File: src/rtl/multi_cycle_ctrl_pkg.sv
// Shared encodings for the multi-cycle CPU control unit: opcodes, FSM states,
// datapath select codes and the instruction classes produced by the decoder.
package multi_cycle_ctrl_pkg;

    localparam logic [5:0] OP_ADD   = 6'b000000;
    localparam logic [5:0] OP_SUB   = 6'b000001;
    localparam logic [5:0] OP_ADDIU = 6'b000010;
    localparam logic [5:0] OP_AND   = 6'b010000;
    localparam logic [5:0] OP_ANDI  = 6'b010001;
    localparam logic [5:0] OP_ORI   = 6'b010010;
    localparam logic [5:0] OP_XORI  = 6'b010011;
    localparam logic [5:0] OP_SLL   = 6'b011000;
    localparam logic [5:0] OP_SLTI  = 6'b011100;
    localparam logic [5:0] OP_SW    = 6'b110000;
    localparam logic [5:0] OP_LW    = 6'b110001;
    localparam logic [5:0] OP_BEQ   = 6'b110100;
    localparam logic [5:0] OP_BNE   = 6'b110101;
    localparam logic [5:0] OP_BLTZ  = 6'b110110;
    localparam logic [5:0] OP_J     = 6'b111000;
    localparam logic [5:0] OP_JR    = 6'b111001;
    localparam logic [5:0] OP_JAL   = 6'b111010;
    localparam logic [5:0] OP_HALT  = 6'b111111;

    typedef enum logic [3:0] {
        S_IF     = 4'b0000,
        S_ID     = 4'b0001,
        S_EXE_LS = 4'b0010,
        S_MEM    = 4'b0011,
        S_WB_LD  = 4'b0100,
        S_EXE_BR = 4'b0101,
        S_EXE_AL = 4'b0110,
        S_WB_AL  = 4'b0111,
        S_HALT   = 4'b1000
    } state_e;

    localparam logic [2:0] ALU_ADD = 3'b000;
    localparam logic [2:0] ALU_SUB = 3'b001;
    localparam logic [2:0] ALU_SLL = 3'b010;
    localparam logic [2:0] ALU_OR  = 3'b011;
    localparam logic [2:0] ALU_AND = 3'b100;
    localparam logic [2:0] ALU_SLT = 3'b101;
    localparam logic [2:0] ALU_XOR = 3'b110;

    localparam logic [1:0] PCSRC_NEXT   = 2'd0;
    localparam logic [1:0] PCSRC_BRANCH = 2'd1;
    localparam logic [1:0] PCSRC_JR     = 2'd2;
    localparam logic [1:0] PCSRC_JUMP   = 2'd3;

    localparam logic [1:0] REGDST_RA = 2'b00;
    localparam logic [1:0] REGDST_RT = 2'b01;
    localparam logic [1:0] REGDST_RD = 2'b10;

    typedef enum logic [2:0] {
        CLS_UNDEF  = 3'd0,
        CLS_ALU    = 3'd1,
        CLS_LOAD   = 3'd2,
        CLS_STORE  = 3'd3,
        CLS_BRANCH = 3'd4,
        CLS_JUMP   = 3'd5,
        CLS_HALT   = 3'd6
    } instr_class_e;

    // Branch condition from the ALU flags; non-branch opcodes never take.
    function automatic logic branch_taken(input logic [5:0] op,
                                          input logic zero,
                                          input logic sign);
        logic taken;
        case (op)
            OP_BEQ:  taken = zero;
            OP_BNE:  taken = ~zero;
            OP_BLTZ: taken = sign;
            default: taken = 1'b0;
        endcase
        return taken;
    endfunction

endpackage

File: src/rtl/multi_cycle_ctrl_if.sv
// Control bundle between the control unit (master) and the datapath (slave).
interface multi_cycle_ctrl_if;
    logic [5:0] opcode;
    logic       zero;
    logic       sign;
    logic [3:0] state;
    logic       pc_wre;
    logic [1:0] pc_src;
    logic       ir_wre;
    logic       reg_wre;
    logic [1:0] reg_dst;
    logic       wr_reg_d_src;
    logic       alu_src_a;
    logic       alu_src_b;
    logic [2:0] alu_op;
    logic       ext_sel;
    logic       m_rd;
    logic       m_wr;
    logic       db_data_src;

    modport master (
        input  opcode, zero, sign,
        output state, pc_wre, pc_src, ir_wre, reg_wre, reg_dst, wr_reg_d_src,
               alu_src_a, alu_src_b, alu_op, ext_sel, m_rd, m_wr, db_data_src
    );

    modport slave (
        output opcode, zero, sign,
        input  state, pc_wre, pc_src, ir_wre, reg_wre, reg_dst, wr_reg_d_src,
               alu_src_a, alu_src_b, alu_op, ext_sel, m_rd, m_wr, db_data_src
    );
endinterface

File: src/rtl/multi_cycle_ctrl_decode.sv
// Pure combinational opcode decoder: instruction class plus the static
// datapath fields that do not depend on the FSM state.
module ctrl_decode
    import multi_cycle_ctrl_pkg::*;
(
    input  logic [5:0]   i_opcode,
    output instr_class_e o_class,
    output logic [2:0]   o_alu_op,
    output logic         o_ext_sel,
    output logic         o_alu_src_a,
    output logic         o_alu_src_b,
    output logic [1:0]   o_reg_dst
);

    // Opcode to class and static fields; unknown opcodes fall to CLS_UNDEF.
    always_comb begin
        o_class     = CLS_UNDEF;
        o_alu_op    = ALU_ADD;
        o_ext_sel   = 1'b1;
        o_alu_src_a = 1'b0;
        o_alu_src_b = 1'b0;
        o_reg_dst   = REGDST_RT;
        case (i_opcode)
            OP_ADD: begin
                o_class   = CLS_ALU;
                o_reg_dst = REGDST_RD;
            end
            OP_SUB: begin
                o_class   = CLS_ALU;
                o_alu_op  = ALU_SUB;
                o_reg_dst = REGDST_RD;
            end
            OP_ADDIU: begin
                o_class     = CLS_ALU;
                o_alu_src_b = 1'b1;
            end
            OP_AND: begin
                o_class   = CLS_ALU;
                o_alu_op  = ALU_AND;
                o_reg_dst = REGDST_RD;
            end
            OP_ANDI: begin
                o_class     = CLS_ALU;
                o_alu_op    = ALU_AND;
                o_ext_sel   = 1'b0;
                o_alu_src_b = 1'b1;
            end
            OP_ORI: begin
                o_class     = CLS_ALU;
                o_alu_op    = ALU_OR;
                o_ext_sel   = 1'b0;
                o_alu_src_b = 1'b1;
            end
            OP_XORI: begin
                o_class     = CLS_ALU;
                o_alu_op    = ALU_XOR;
                o_ext_sel   = 1'b0;
                o_alu_src_b = 1'b1;
            end
            OP_SLL: begin
                o_class     = CLS_ALU;
                o_alu_op    = ALU_SLL;
                o_alu_src_a = 1'b1;
                o_reg_dst   = REGDST_RD;
            end
            OP_SLTI: begin
                o_class     = CLS_ALU;
                o_alu_op    = ALU_SLT;
                o_alu_src_b = 1'b1;
            end
            OP_SW: begin
                o_class     = CLS_STORE;
                o_alu_src_b = 1'b1;
            end
            OP_LW: begin
                o_class     = CLS_LOAD;
                o_alu_src_b = 1'b1;
            end
            OP_BEQ, OP_BNE, OP_BLTZ: begin
                o_class  = CLS_BRANCH;
                o_alu_op = ALU_SUB;
            end
            OP_J, OP_JR: begin
                o_class = CLS_JUMP;
            end
            OP_JAL: begin
                o_class   = CLS_JUMP;
                o_reg_dst = REGDST_RA;
            end
            OP_HALT: begin
                o_class = CLS_HALT;
            end
            default: begin
                o_class = CLS_UNDEF;
            end
        endcase
    end

endmodule

File: src/rtl/multi_cycle_ctrl.sv
// Multi-cycle CPU control FSM: sequences IF/ID/EXE/MEM/WB and gates the
// datapath enables per state. Outputs are combinational from the state register.
module multi_cycle_ctrl
    import multi_cycle_ctrl_pkg::*;
(
    input  logic                  i_clk,
    input  logic                  i_rst_n,
    multi_cycle_ctrl_if.master    bus
);

    state_e       r_state;
    state_e       w_next_state;
    instr_class_e w_class;
    logic [2:0]   w_dec_alu_op;
    logic         w_dec_ext_sel;
    logic         w_dec_alu_src_a;
    logic         w_dec_alu_src_b;
    logic [1:0]   w_dec_reg_dst;

    logic         w_pc_wre;
    logic [1:0]   w_pc_src;
    logic         w_ir_wre;
    logic         w_reg_wre;
    logic [1:0]   w_reg_dst;
    logic         w_wr_reg_d_src;
    logic         w_alu_src_a;
    logic         w_alu_src_b;
    logic [2:0]   w_alu_op;
    logic         w_ext_sel;
    logic         w_m_rd;
    logic         w_m_wr;
    logic         w_db_data_src;

    ctrl_decode u_decode (
        .i_opcode    (bus.opcode),
        .o_class     (w_class),
        .o_alu_op    (w_dec_alu_op),
        .o_ext_sel   (w_dec_ext_sel),
        .o_alu_src_a (w_dec_alu_src_a),
        .o_alu_src_b (w_dec_alu_src_b),
        .o_reg_dst   (w_dec_reg_dst)
    );

    // Next-state selection from the current state and decoded class.
    always_comb begin
        w_next_state = S_IF;
        case (r_state)
            S_IF: w_next_state = S_ID;
            S_ID: begin
                case (w_class)
                    CLS_JUMP:   w_next_state = S_IF;
                    CLS_HALT:   w_next_state = S_HALT;
                    CLS_BRANCH: w_next_state = S_EXE_BR;
                    CLS_LOAD:   w_next_state = S_EXE_LS;
                    CLS_STORE:  w_next_state = S_EXE_LS;
                    CLS_ALU:    w_next_state = S_EXE_AL;
                    default:    w_next_state = S_IF;
                endcase
            end
            S_EXE_AL: w_next_state = S_WB_AL;
            S_WB_AL:  w_next_state = S_IF;
            S_EXE_BR: w_next_state = S_IF;
            S_EXE_LS: w_next_state = S_MEM;
            S_MEM: begin
                if (w_class == CLS_LOAD) begin
                    w_next_state = S_WB_LD;
                end else begin
                    w_next_state = S_IF;
                end
            end
            S_WB_LD: w_next_state = S_IF;
            S_HALT:  w_next_state = S_HALT;
            default: w_next_state = S_IF;
        endcase
    end

    // State register; the only storage in the block.
    always_ff @(posedge i_clk or negedge i_rst_n) begin
        if (!i_rst_n) begin
            r_state <= S_IF;
        end else begin
            r_state <= w_next_state;
        end
    end

    // Per-state enable gating; static decode fields apply outside sIF.
    always_comb begin
        w_pc_wre       = 1'b0;
        w_pc_src       = PCSRC_NEXT;
        w_ir_wre       = 1'b0;
        w_reg_wre      = 1'b0;
        w_reg_dst      = 2'b00;
        w_wr_reg_d_src = 1'b0;
        w_m_rd         = 1'b0;
        w_m_wr         = 1'b0;
        w_db_data_src  = 1'b0;

        if (r_state != S_IF) begin
            w_alu_op    = w_dec_alu_op;
            w_ext_sel   = w_dec_ext_sel;
            w_alu_src_a = w_dec_alu_src_a;
            w_alu_src_b = w_dec_alu_src_b;
        end else begin
            w_alu_op    = 3'b000;
            w_ext_sel   = 1'b0;
            w_alu_src_a = 1'b0;
            w_alu_src_b = 1'b0;
        end

        case (r_state)
            S_IF: w_ir_wre = 1'b1;
            S_ID: begin
                if (w_class == CLS_JUMP) begin
                    w_pc_wre = 1'b1;
                    w_pc_src = (bus.opcode == OP_JR) ? PCSRC_JR : PCSRC_JUMP;
                    if (bus.opcode == OP_JAL) begin
                        w_reg_wre      = 1'b1;
                        w_reg_dst      = REGDST_RA;
                        w_wr_reg_d_src = 1'b0;
                    end else begin
                        w_reg_wre = 1'b0;
                    end
                end else if (w_class == CLS_UNDEF) begin
                    // Unknown opcode retires as a NOP straight from decode.
                    w_pc_wre = 1'b1;
                    w_pc_src = PCSRC_NEXT;
                end else begin
                    w_pc_wre = 1'b0;
                end
            end
            S_EXE_BR: begin
                w_pc_wre = 1'b1;
                w_pc_src = branch_taken(bus.opcode, bus.zero, bus.sign) ?
                           PCSRC_BRANCH : PCSRC_NEXT;
            end
            S_WB_AL: begin
                w_reg_wre      = 1'b1;
                w_wr_reg_d_src = 1'b1;
                w_reg_dst      = w_dec_reg_dst;
                w_pc_wre       = 1'b1;
            end
            S_MEM: begin
                if (w_class == CLS_STORE) begin
                    w_m_wr   = 1'b1;
                    w_pc_wre = 1'b1;
                end else if (w_class == CLS_LOAD) begin
                    w_m_rd = 1'b1;
                end else begin
                    w_pc_wre = 1'b0;
                end
            end
            S_WB_LD: begin
                w_m_rd         = 1'b1;
                w_db_data_src  = 1'b1;
                w_reg_wre      = 1'b1;
                w_reg_dst      = REGDST_RT;
                w_wr_reg_d_src = 1'b1;
                w_pc_wre       = 1'b1;
            end
            default: begin
                w_pc_wre = 1'b0;
            end
        endcase
    end

    // Reset low kills every output asynchronously, independent of the clock.
    assign bus.state        = i_rst_n ? r_state        : 4'b0000;
    assign bus.pc_wre       = i_rst_n & w_pc_wre;
    assign bus.pc_src       = i_rst_n ? w_pc_src       : 2'b00;
    assign bus.ir_wre       = i_rst_n & w_ir_wre;
    assign bus.reg_wre      = i_rst_n & w_reg_wre;
    assign bus.reg_dst      = i_rst_n ? w_reg_dst      : 2'b00;
    assign bus.wr_reg_d_src = i_rst_n & w_wr_reg_d_src;
    assign bus.alu_src_a    = i_rst_n & w_alu_src_a;
    assign bus.alu_src_b    = i_rst_n & w_alu_src_b;
    assign bus.alu_op       = i_rst_n ? w_alu_op       : 3'b000;
    assign bus.ext_sel      = i_rst_n & w_ext_sel;
    assign bus.m_rd         = i_rst_n & w_m_rd;
    assign bus.m_wr         = i_rst_n & w_m_wr;
    assign bus.db_data_src  = i_rst_n & w_db_data_src;

endmodule

File: src/flat_wrapper.sv
// flat-port wrapper written by rule: the top's interface ports become plain ports
module multi_cycle_ctrl_flat import multi_cycle_ctrl_pkg::*;
  (i_clk, i_rst_n, bus_opcode, bus_zero, bus_sign, bus_state, bus_pc_wre, bus_pc_src, bus_ir_wre, bus_reg_wre, bus_reg_dst, bus_wr_reg_d_src, bus_alu_src_a, bus_alu_src_b, bus_alu_op, bus_ext_sel, bus_m_rd, bus_m_wr, bus_db_data_src);
  multi_cycle_ctrl_if bus_i ();
  input  logic i_clk;
  input  logic i_rst_n;
  input wire logic [$bits(bus_i.opcode)-1:0] bus_opcode;
  input wire logic [$bits(bus_i.zero)-1:0] bus_zero;
  input wire logic [$bits(bus_i.sign)-1:0] bus_sign;
  output wire logic [$bits(bus_i.state)-1:0] bus_state;
  output wire logic [$bits(bus_i.pc_wre)-1:0] bus_pc_wre;
  output wire logic [$bits(bus_i.pc_src)-1:0] bus_pc_src;
  output wire logic [$bits(bus_i.ir_wre)-1:0] bus_ir_wre;
  output wire logic [$bits(bus_i.reg_wre)-1:0] bus_reg_wre;
  output wire logic [$bits(bus_i.reg_dst)-1:0] bus_reg_dst;
  output wire logic [$bits(bus_i.wr_reg_d_src)-1:0] bus_wr_reg_d_src;
  output wire logic [$bits(bus_i.alu_src_a)-1:0] bus_alu_src_a;
  output wire logic [$bits(bus_i.alu_src_b)-1:0] bus_alu_src_b;
  output wire logic [$bits(bus_i.alu_op)-1:0] bus_alu_op;
  output wire logic [$bits(bus_i.ext_sel)-1:0] bus_ext_sel;
  output wire logic [$bits(bus_i.m_rd)-1:0] bus_m_rd;
  output wire logic [$bits(bus_i.m_wr)-1:0] bus_m_wr;
  output wire logic [$bits(bus_i.db_data_src)-1:0] bus_db_data_src;
  assign bus_i.opcode = bus_opcode;
  assign bus_i.zero = bus_zero;
  assign bus_i.sign = bus_sign;
  assign bus_state = bus_i.state;
  assign bus_pc_wre = bus_i.pc_wre;
  assign bus_pc_src = bus_i.pc_src;
  assign bus_ir_wre = bus_i.ir_wre;
  assign bus_reg_wre = bus_i.reg_wre;
  assign bus_reg_dst = bus_i.reg_dst;
  assign bus_wr_reg_d_src = bus_i.wr_reg_d_src;
  assign bus_alu_src_a = bus_i.alu_src_a;
  assign bus_alu_src_b = bus_i.alu_src_b;
  assign bus_alu_op = bus_i.alu_op;
  assign bus_ext_sel = bus_i.ext_sel;
  assign bus_m_rd = bus_i.m_rd;
  assign bus_m_wr = bus_i.m_wr;
  assign bus_db_data_src = bus_i.db_data_src;
  multi_cycle_ctrl u_core (.i_clk(i_clk), .i_rst_n(i_rst_n), .bus(bus_i));
endmodule
File: config.mk
export PLATFORM = ihp-sg13g2
export DESIGN_NAME = multi_cycle_ctrl_flat
export DESIGN_NICKNAME = d
export VERILOG_FILES = /design/src/rtl/multi_cycle_ctrl_pkg.sv /design/src/rtl/multi_cycle_ctrl_if.sv /design/src/rtl/multi_cycle_ctrl_decode.sv /design/src/rtl/multi_cycle_ctrl.sv /design/src/flat_wrapper.sv
export SDC_FILE = /design/constraint.sdc
export NUM_CORES = 1
export LEC_CHECK = 0
export BUFFER_PORTS_ARGS = -buffer_cell sg13g2_buf_2
export CORE_AREA = 18 18 81 84
export CTS_CLUSTER_SIZE = 4
export DETAILED_ROUTE_END_ITERATION = 10
export DIE_AREA = 0 0 99 102
export PLACE_DENSITY = 0.65
export SLEW_MARGIN = 20
export SYNTH_ARGS = -nofsm -noshare
export SYNTH_HDL_FRONTEND = slang
export SYNTH_SLANG_ARGS = --single-unit
File: constraint.sdc
create_clock -name i_clk -period 1 [get_ports i_clk]
set_input_delay 0.1 -clock i_clk [delete_from_list [all_inputs] [get_ports i_clk]]
set_output_delay 0.1 -clock i_clk [all_outputs]
set_load 0.02 [all_outputs]
==> results of run 1 <==
## worst min path at each step
stage / slack (ps) / cells after the start / startpoint / end
6_report: 190 / 1 / i_rst_n / u_core.r_state[1]
5_1_grt: 190 / 1 / i_rst_n / u_core.r_state[1]
4_1_cts: 180 / 1 / i_rst_n / u_core.r_state[1]
3_5_place_dp: 330 / 1 / i_rst_n / u_core.r_state[1]
3_3_place_gp: 320 / 1 / i_rst_n / u_core.r_state[1]
2_1_floorplan: 200 / 0 / i_rst_n / u_core.r_state[0]
## logic make-up after synthesis
group | Yosys count | share of synthesized area, %
AOI/OAI and AO/OA | 26 | 19.64
buffers and inverters | 18 | 11.48
and+or+nand+nor | 78 | 50.00
muxes | 4 | 5.102
DFF | 4 | 13.78
## cells in the mapped netlist
cell	instances	area [um^2]
nor2_1	15	108.9
nand2_1	11	79.83
a21oi_1	8	72.58
nor2b_1	8	72.58
buf_2	7	63.50
nor3_1	7	63.50
o21ai_1	7	63.50
and2_1	6	54.43
inv_1	6	32.66
nand2b_1	6	54.43
nor4_1	6	65.32
a21o_1	5	63.50
nand4_1	5	54.43
a221oi_1	4	58.06
dfrbpq_1	4	196.0
mux2_1	4	72.58
nand3_1	4	36.29
or2_1	4	36.29
nand3b_1	3	38.10
a22oi_1	2	21.70
buf_1	2	14.52
buf_4	2	29.03
or3_1	2	25.40
buf_8	1	23.59
nor4_2	1	21.77
## power groups by stage
stage                     clock network (mW)  registers, mW  logic [mW]
after floorplan                            0          0.314       0.439
after global placement                     0          0.346       0.667
after detailed placement                   0          0.344       0.683
after CTS                              0.101          0.348       0.822
after global routing                   0.111          0.363        1.08
final                                 0.0990          0.353       0.988
## area by class of cell
type / count / area, um^2
sequential: 4 / 201.4
clock buffer: 3 / 27.22
fill: 259 / 1791
inverter: 6 / 32.66
multi-input combinational: 108 / 1159
timing repair buffer: 83 / 798.3
## per-layer routing
| layer | share of wire (%) | routed length, um | up-vias |
|---|---|---|---|
| Metal4 | 5.9 | 251 | 0 |
| Metal1 | - | - | 608 |
| Metal5 | 0 | 0 | - |
| Metal3 | 40 | 1712 | 44 |
| Metal2 | 54 | 2292 | 535 |
## worst max-delay path, stage by stage (launching register included)
cell and delay, ps:
dfrbpq_2 200, or2_2 160, buf_1 80, nor4_2 100, a21o_1 130, a21o_1 70
buf_2 100
## what timing repair did
| item | in CTS | in global routing |
|---|---|---|
| hold endpoints to repair | 0 | 0 |
| setup buffers | 13 | 4 |
| pin swaps | 10 | 10 |
| setup endpoints to repair | 14 | 19 |
| resized for setup | 8 | 24 |
## through the flow
step	setup slack (ps)	instances	total power, mW	TNS (ps)	instance area (um^2)
floorplan	38.35	130	0.7534	0	1422
finish	-75.63	204	1.440	-268.3	2219
CTS	-68.80	201	1.271	-338.7	2032
global route	-129.1	204	1.556	-1324	2219
detailed placement	-13.44	185	1.027	-35.07	1858
global placement	19.13	185	1.013	0	1858
==> reports/results.ini, run 1 <==
[run_status]
status = finished with violations
failed_checks = negative setup slack

[global_routing]
grt_use_metal4_pct = 0
use_metal2_pct = 16.08
grt_max_degree = 9
first_global_vias = 1160
gr-total-overflow = 0
grt_util_all_layers_pct = 5.830
antenna_found_initial = 0
gr-max-usage-layer = Metal2
grt_pass1_wl_um = 6760
gr-usage-metal3_pct = 8.064

[sta]
worst_clock_skew_ps = 5.260
fin_crit_sh_pct = 107.6
fmax_mhz = 929.7
maxSlewViolCount = 0
hold_viol = 0
setup_viol = 11
rsz0062_at_grt = yes
min_period_ps = 1076
setup_slack_ps = -75.63
max_slew_margin_pct = 91.83
worst_pin_slew_ps = 204.8
drv_fanout = 0
hold_slack_ps = 186.5

[critical_path]
r2r_start = u_core.r_state[1]
cp.required_ps = 900
r2r_setup_slack_ps = 20
r2r-end = u_core.r_state[1]
critPathLaunchType = flop
startpoint = u_core.r_state[2]
worstSetupPathType = flop to primary output
end_kind = primary output
endpoint = bus_pc_wre
critPathMaxFanout = 4
rr_worst_depth = 10
worstPathArrival_ps = 980

[synth]
synth-warning-count = 1
syn_area_per_cell_um2 = 10.94
synth_nets = 140
syn_area_mm2 = 0.001422
ys_types = 25
synth_seq_cells = 4
synthCells = 130
synth.yosys.seq_area_share_pct = 13.78

[pwr]
pwr-share-seq_pct = 24.5
p_sw_mw = 0.5667
swShare_pct = 39.37
comb_power_share_pct = 68.6
p_int_mw = 0.8727
power.density_mw_per_mm2 = 648.7
leakagePower_nw = 122.7
clkPwrFrac_pct = 6.9
max-vdd-ir-drop_mv = 4.276

[routing]
drtIter0Drc = 103
drt_wl_total_um = 4256
avgViaCountPerCell = 5.819
first_pass_iters = 4
ant_nets = 0
wire_per_inst_um = 20.86
vias = 1187
drc = 0

[cells_and_area]
syn_to_final_growth_pct = 55.99
layout_common_cells = 39 x buf_2, 39 x buf_1, 14 x nor2_1, 10 x nand2_1, 8 x buf_8
drive_above_1_share_pct = 32.35
finalCoreUtilization_pct = 55.34
nets = 216
n_antenna_cell = 0
top_regs = u_core.r_state (4)
largest_reg_flops = 4
top_register = u_core.r_state

[die]
tap_cells = 0
std_cell_rows = 17
start_util_pct = 35.48
die_area_mm2 = 0.01010
die_h_um = 102
coreArea_mm2 = 0.004010
pin_count = 31
die_w_um = 99

[cts]
max-clock-path-buffers = 2
insertion_delay_ps = 140
hold_buffers = 0
cts_sinks = 4
cts.clk_slew.worst_paths_ps = 30
cts_tree = done
cts_buffers = 3
h-tree-depth = 1
cts_root_buf = buf_2

[placed_design]
numPortBuffers = 30
gp_congestion = 0.4892
hpwlAfterDp_um = 3297

[job]
drv_cap = 0

[hold_path]
hold_path_class = input pin to asynchronous set/reset pin

(Power assumes the default switching activity.)
==> run 2: changes to the inputs <==
--- a/config.mk
+++ b/config.mk
@@ -5,12 +5,13 @@
 export SDC_FILE = /design/constraint.sdc
 export NUM_CORES = 1
 export LEC_CHECK = 0
+export ABC_AREA = 1
 export BUFFER_PORTS_ARGS = -buffer_cell sg13g2_buf_2
 export CORE_AREA = 18 18 81 84
 export CTS_CLUSTER_SIZE = 4
 export DETAILED_ROUTE_END_ITERATION = 10
 export DIE_AREA = 0 0 99 102
-export PLACE_DENSITY = 0.65
+export PLACE_DENSITY = 0.6
 export SLEW_MARGIN = 20
 export SYNTH_ARGS = -nofsm -noshare
 export SYNTH_HDL_FRONTEND = slang
==> run 2 against run 1 <==
Effect of this change: the run still ends with negative setup slack unresolved; critical path depth increased by 4; non-clock buffer count fell by 33; routed wire length down 14%; via count shrank 21%; global-route usage down 0.92 points; sequential share of layout area up 2.5 points; setup slack gained 53 ps; register-to-register slack better by 70 ps; clock power rose by 6%; synthesized cell count fell by 1.5%; core utilization down 11 points; critical endpoint unchanged; highest routed layer unchanged.
==> reports/results.ini, run 2 <==
[sta]
min_period_ps = 1022  ; -53.27 ps
setup_slack_ps = -22.36  ; +53.27 ps
rsz0062_at_grt = yes
fmax_mhz = 978.1  ; +5.2%
worst_clock_skew_ps = 6.683  ; +1.423 ps
maxSlewViolCount = 0  ; unchanged
drv_fanout = 0  ; unchanged
fin_crit_sh_pct = 102.2  ; -5.3 points
max_slew_margin_pct = 94.39  ; +2.6 points
hold_viol = 0  ; unchanged
worst_pin_slew_ps = 140.8  ; -64.07 ps
setup_viol = 3  ; -8

[routing]
avgViaCountPerCell = 5.239  ; -10%
drt_wl_total_um = 3651  ; -14%
ant_nets = 0  ; unchanged
drc = 0  ; unchanged
wire_per_inst_um = 20.28  ; -2.8%
drtIter0Drc = 64  ; -38%
vias = 943  ; -21%
first_pass_iters = 6  ; +2

[cts]
cts_root_buf = buf_2
cts_buffers = 3  ; unchanged
max-clock-path-buffers = 2  ; unchanged
cts_tree = done
cts_sinks = 4  ; unchanged
h-tree-depth = 1  ; unchanged
cts.clk_slew.worst_paths_ps = 40  ; about the same
hold_buffers = 0  ; unchanged
insertion_delay_ps = 140  ; about the same

[cells_and_area]
syn_to_final_growth_pct = 44.13
top_regs = u_core.r_state (4)
finalNonFillerCells = 180  ; -12%
drive_above_1_share_pct = 42.78  ; +10 points
fill_cells = 290  ; +12%
n_antenna_cell = 0  ; unchanged
final_area_mm2 = 0.001760  ; -21%
layout_common_cells = 35 x buf_2, 24 x nand2_1, 21 x inv_1, 16 x nor2_1, 16 x buf_1
top_register = u_core.r_state
nets = 192  ; -11%
finalCoreUtilization_pct = 43.89  ; -11 points
final_common_cell = buf_2
largest_reg_flops = 4  ; unchanged

[run_status]
status = finished with violations
failed_checks = negative setup slack

[synth]
yosysTopAreaCellShare_pct = 17.24  ; +3.5 points
synth_compound_area_share_pct = 8.610  ; -11 points
synth_top_area_cell = nand2_1
synth_nets = 138  ; -1.4%
synthCells = 128  ; -1.5%
synth_comb_area_leader = simple AND/OR/NAND/NOR gates
yosys_most_used_dff = dfrbpq_1
synth_seq_cells = 4  ; unchanged
syn_area_mm2 = 0.001221  ; -14%
synthSimpleGateAreaFrac_pct = 61.08  ; +11 points
synth_common_cells = 29 x nand2_1, 21 x inv_1, 19 x nor2_1
muxShareOfSynthArea_pct = 0  ; -5.1 points
ys_top_cells_by_area = nand2_1 17%, dfrbpq_1 16%, nor2_1 11%
ys_types = 22  ; -12%
synth_xor_area_share_pct = 0  ; unchanged
syn_area_per_cell_um2 = 9.540  ; -13%
yosysMostFrequentCell = nand2_1
synth.yosys.seq_area_share_pct = 16.05  ; +2.3 points
synth-warning-count = 1  ; unchanged

[critical_path]
r2r_start = u_core.r_state[1]
endpoint = bus_pc_wre
startpoint = u_core.r_state[1]
r2r-end = u_core.r_state[0]
rr_worst_depth = 9  ; -1
r2r_setup_slack_ps = 90  ; +70 ps
critPathMaxFanout = 4  ; unchanged
worstSetupPathType = flop to primary output
end_kind = primary output
worstPathArrival_ps = 920  ; -60 ps
cp.required_ps = 900  ; about the same
critPathLaunchType = flop

[global_routing]
grt_max_degree = 9  ; unchanged
use_metal2_pct = 12.36  ; -3.7 points
gr-total-overflow = 0  ; unchanged
first_global_vias = 941  ; -19%
grt_util_all_layers_pct = 4.912  ; -0.92 points
grt_use_metal4_pct = 0.1881  ; +0.19 points
grt_pass1_wl_um = 5580  ; -17%
gr-max-usage-layer = Metal2
antenna_found_initial = 0  ; unchanged
gr-usage-metal3_pct = 7.581  ; -0.48 points

[hold_path]
hold_path_class = input pin to asynchronous set/reset pin

[job]
drv_cap = 0  ; unchanged

[pwr]
finalPower_mw = 1.122  ; -22%
max-vdd-ir-drop_mv = 3.383  ; -21%
power.density_mw_per_mm2 = 637.5  ; -1.7%
leakagePower_nw = 144.0  ; +17%

[die]
tap_cells = 0  ; unchanged
start_util_pct = 30.45  ; -5.0 points
die_w_um = 99  ; unchanged
pin_count = 31  ; unchanged
die_h_um = 102  ; unchanged
coreArea_mm2 = 0.004010  ; unchanged
die_area_mm2 = 0.01010  ; unchanged
std_cell_rows = 17  ; unchanged

[placed_design]
post-place-cells = 160  ; -14%
gp_congestion = 0.4977  ; +1.7%
hpwlAfterDp_um = 2716  ; -18%
place_area_mm2 = 0.001493  ; -20%
pre_cts_slack_ps = 53.08  ; +66.52 ps
numPortBuffers = 30  ; unchanged

## run 2: cell count changes after synthesis, moves of 6 or more
cell	before	now
inv_1	6	21
nor4_1	6	0
nand2_2	0	7
nand2_1	11	29
nor2_2	0	7
buf_2	7	0
nor2b_1	8	2
## run 2: timing repair
| action | in CTS | in global routing |
|---|---|---|
| gates resized for setup | 9 | 16 |
| setup endpoints to repair | 12 | 15 |
| setup buffers | 10 | 9 |
| endpoints found under the hold margin | 0 | 0 |
| pin swaps | 5 | 9 |
## run 2: critical path: stages (launching register included)
cell,delay [ps]
dfrbpq_2,200
inv_2,30
nand2_2,50
inv_4,30
nand2_2,60
inv_4,40
nand2_2,70
nor2_2,80
nand2_2,70
nand2_2,50
buf_8,80
## run 2: how the worst min path moves through the flow
stage	depth (start not counted)	endpoint	slack, ps	from
after floorplan	0	u_core.r_state[0]	200	i_rst_n
after global placement	1	u_core.r_state[2]	320	i_rst_n
after detailed placement	1	u_core.r_state[2]	320	i_rst_n
after CTS	1	u_core.r_state[3]	180	i_rst_n
after global routing	1	u_core.r_state[3]	180	i_rst_n
final	1	u_core.r_state[3]	170	i_rst_n
## run 2: area by class of cell
cell class | instances | area (um^2) | share of cell area (%)
flip-flops and latches | 4 | 203.2 | 11.55
clock buffers | 3 | 27.22 | 1.546
repair buffers | 50 | 453.6 | 25.77
multi-input cells | 97 | 918.1 | 52.16
inverters | 26 | 157.9 | 8.969
## run 2: logic make-up (layout without fill, tap and decap cells)
kind of cell | after synthesis | count (layout)
compound gates | 10 | 10
buf+inv | 27 | 79
flops | 4 | 4
simple gates | 87 | 87
## run 2: power by group
part	internal, mW	total [mW]	switching [mW]
clock	0.0586	0.105	0.0463
combinational	0.302	0.696	0.394
sequential	0.286	0.321	0.0356
total	0.646	1.12	0.476
## run 2: per-stage QoR
step | setup TNS [ps] | hold slack, ps
finish | -42.72 | 173.5
global route | -753.2 | 176.1
CTS | -16.79 | 175.1
detailed placement | 0 | 319.7
global placement | 0 | 315.1
floorplan | 0 | 197.0
## run 2: metal layers
metal	up-vias	share of wire, %	wire length (um)
Metal1	497	-	-
Metal2	414	53	1918
Metal3	32	43	1558
Metal4	0	4.7	173
Metal5	-	0	0
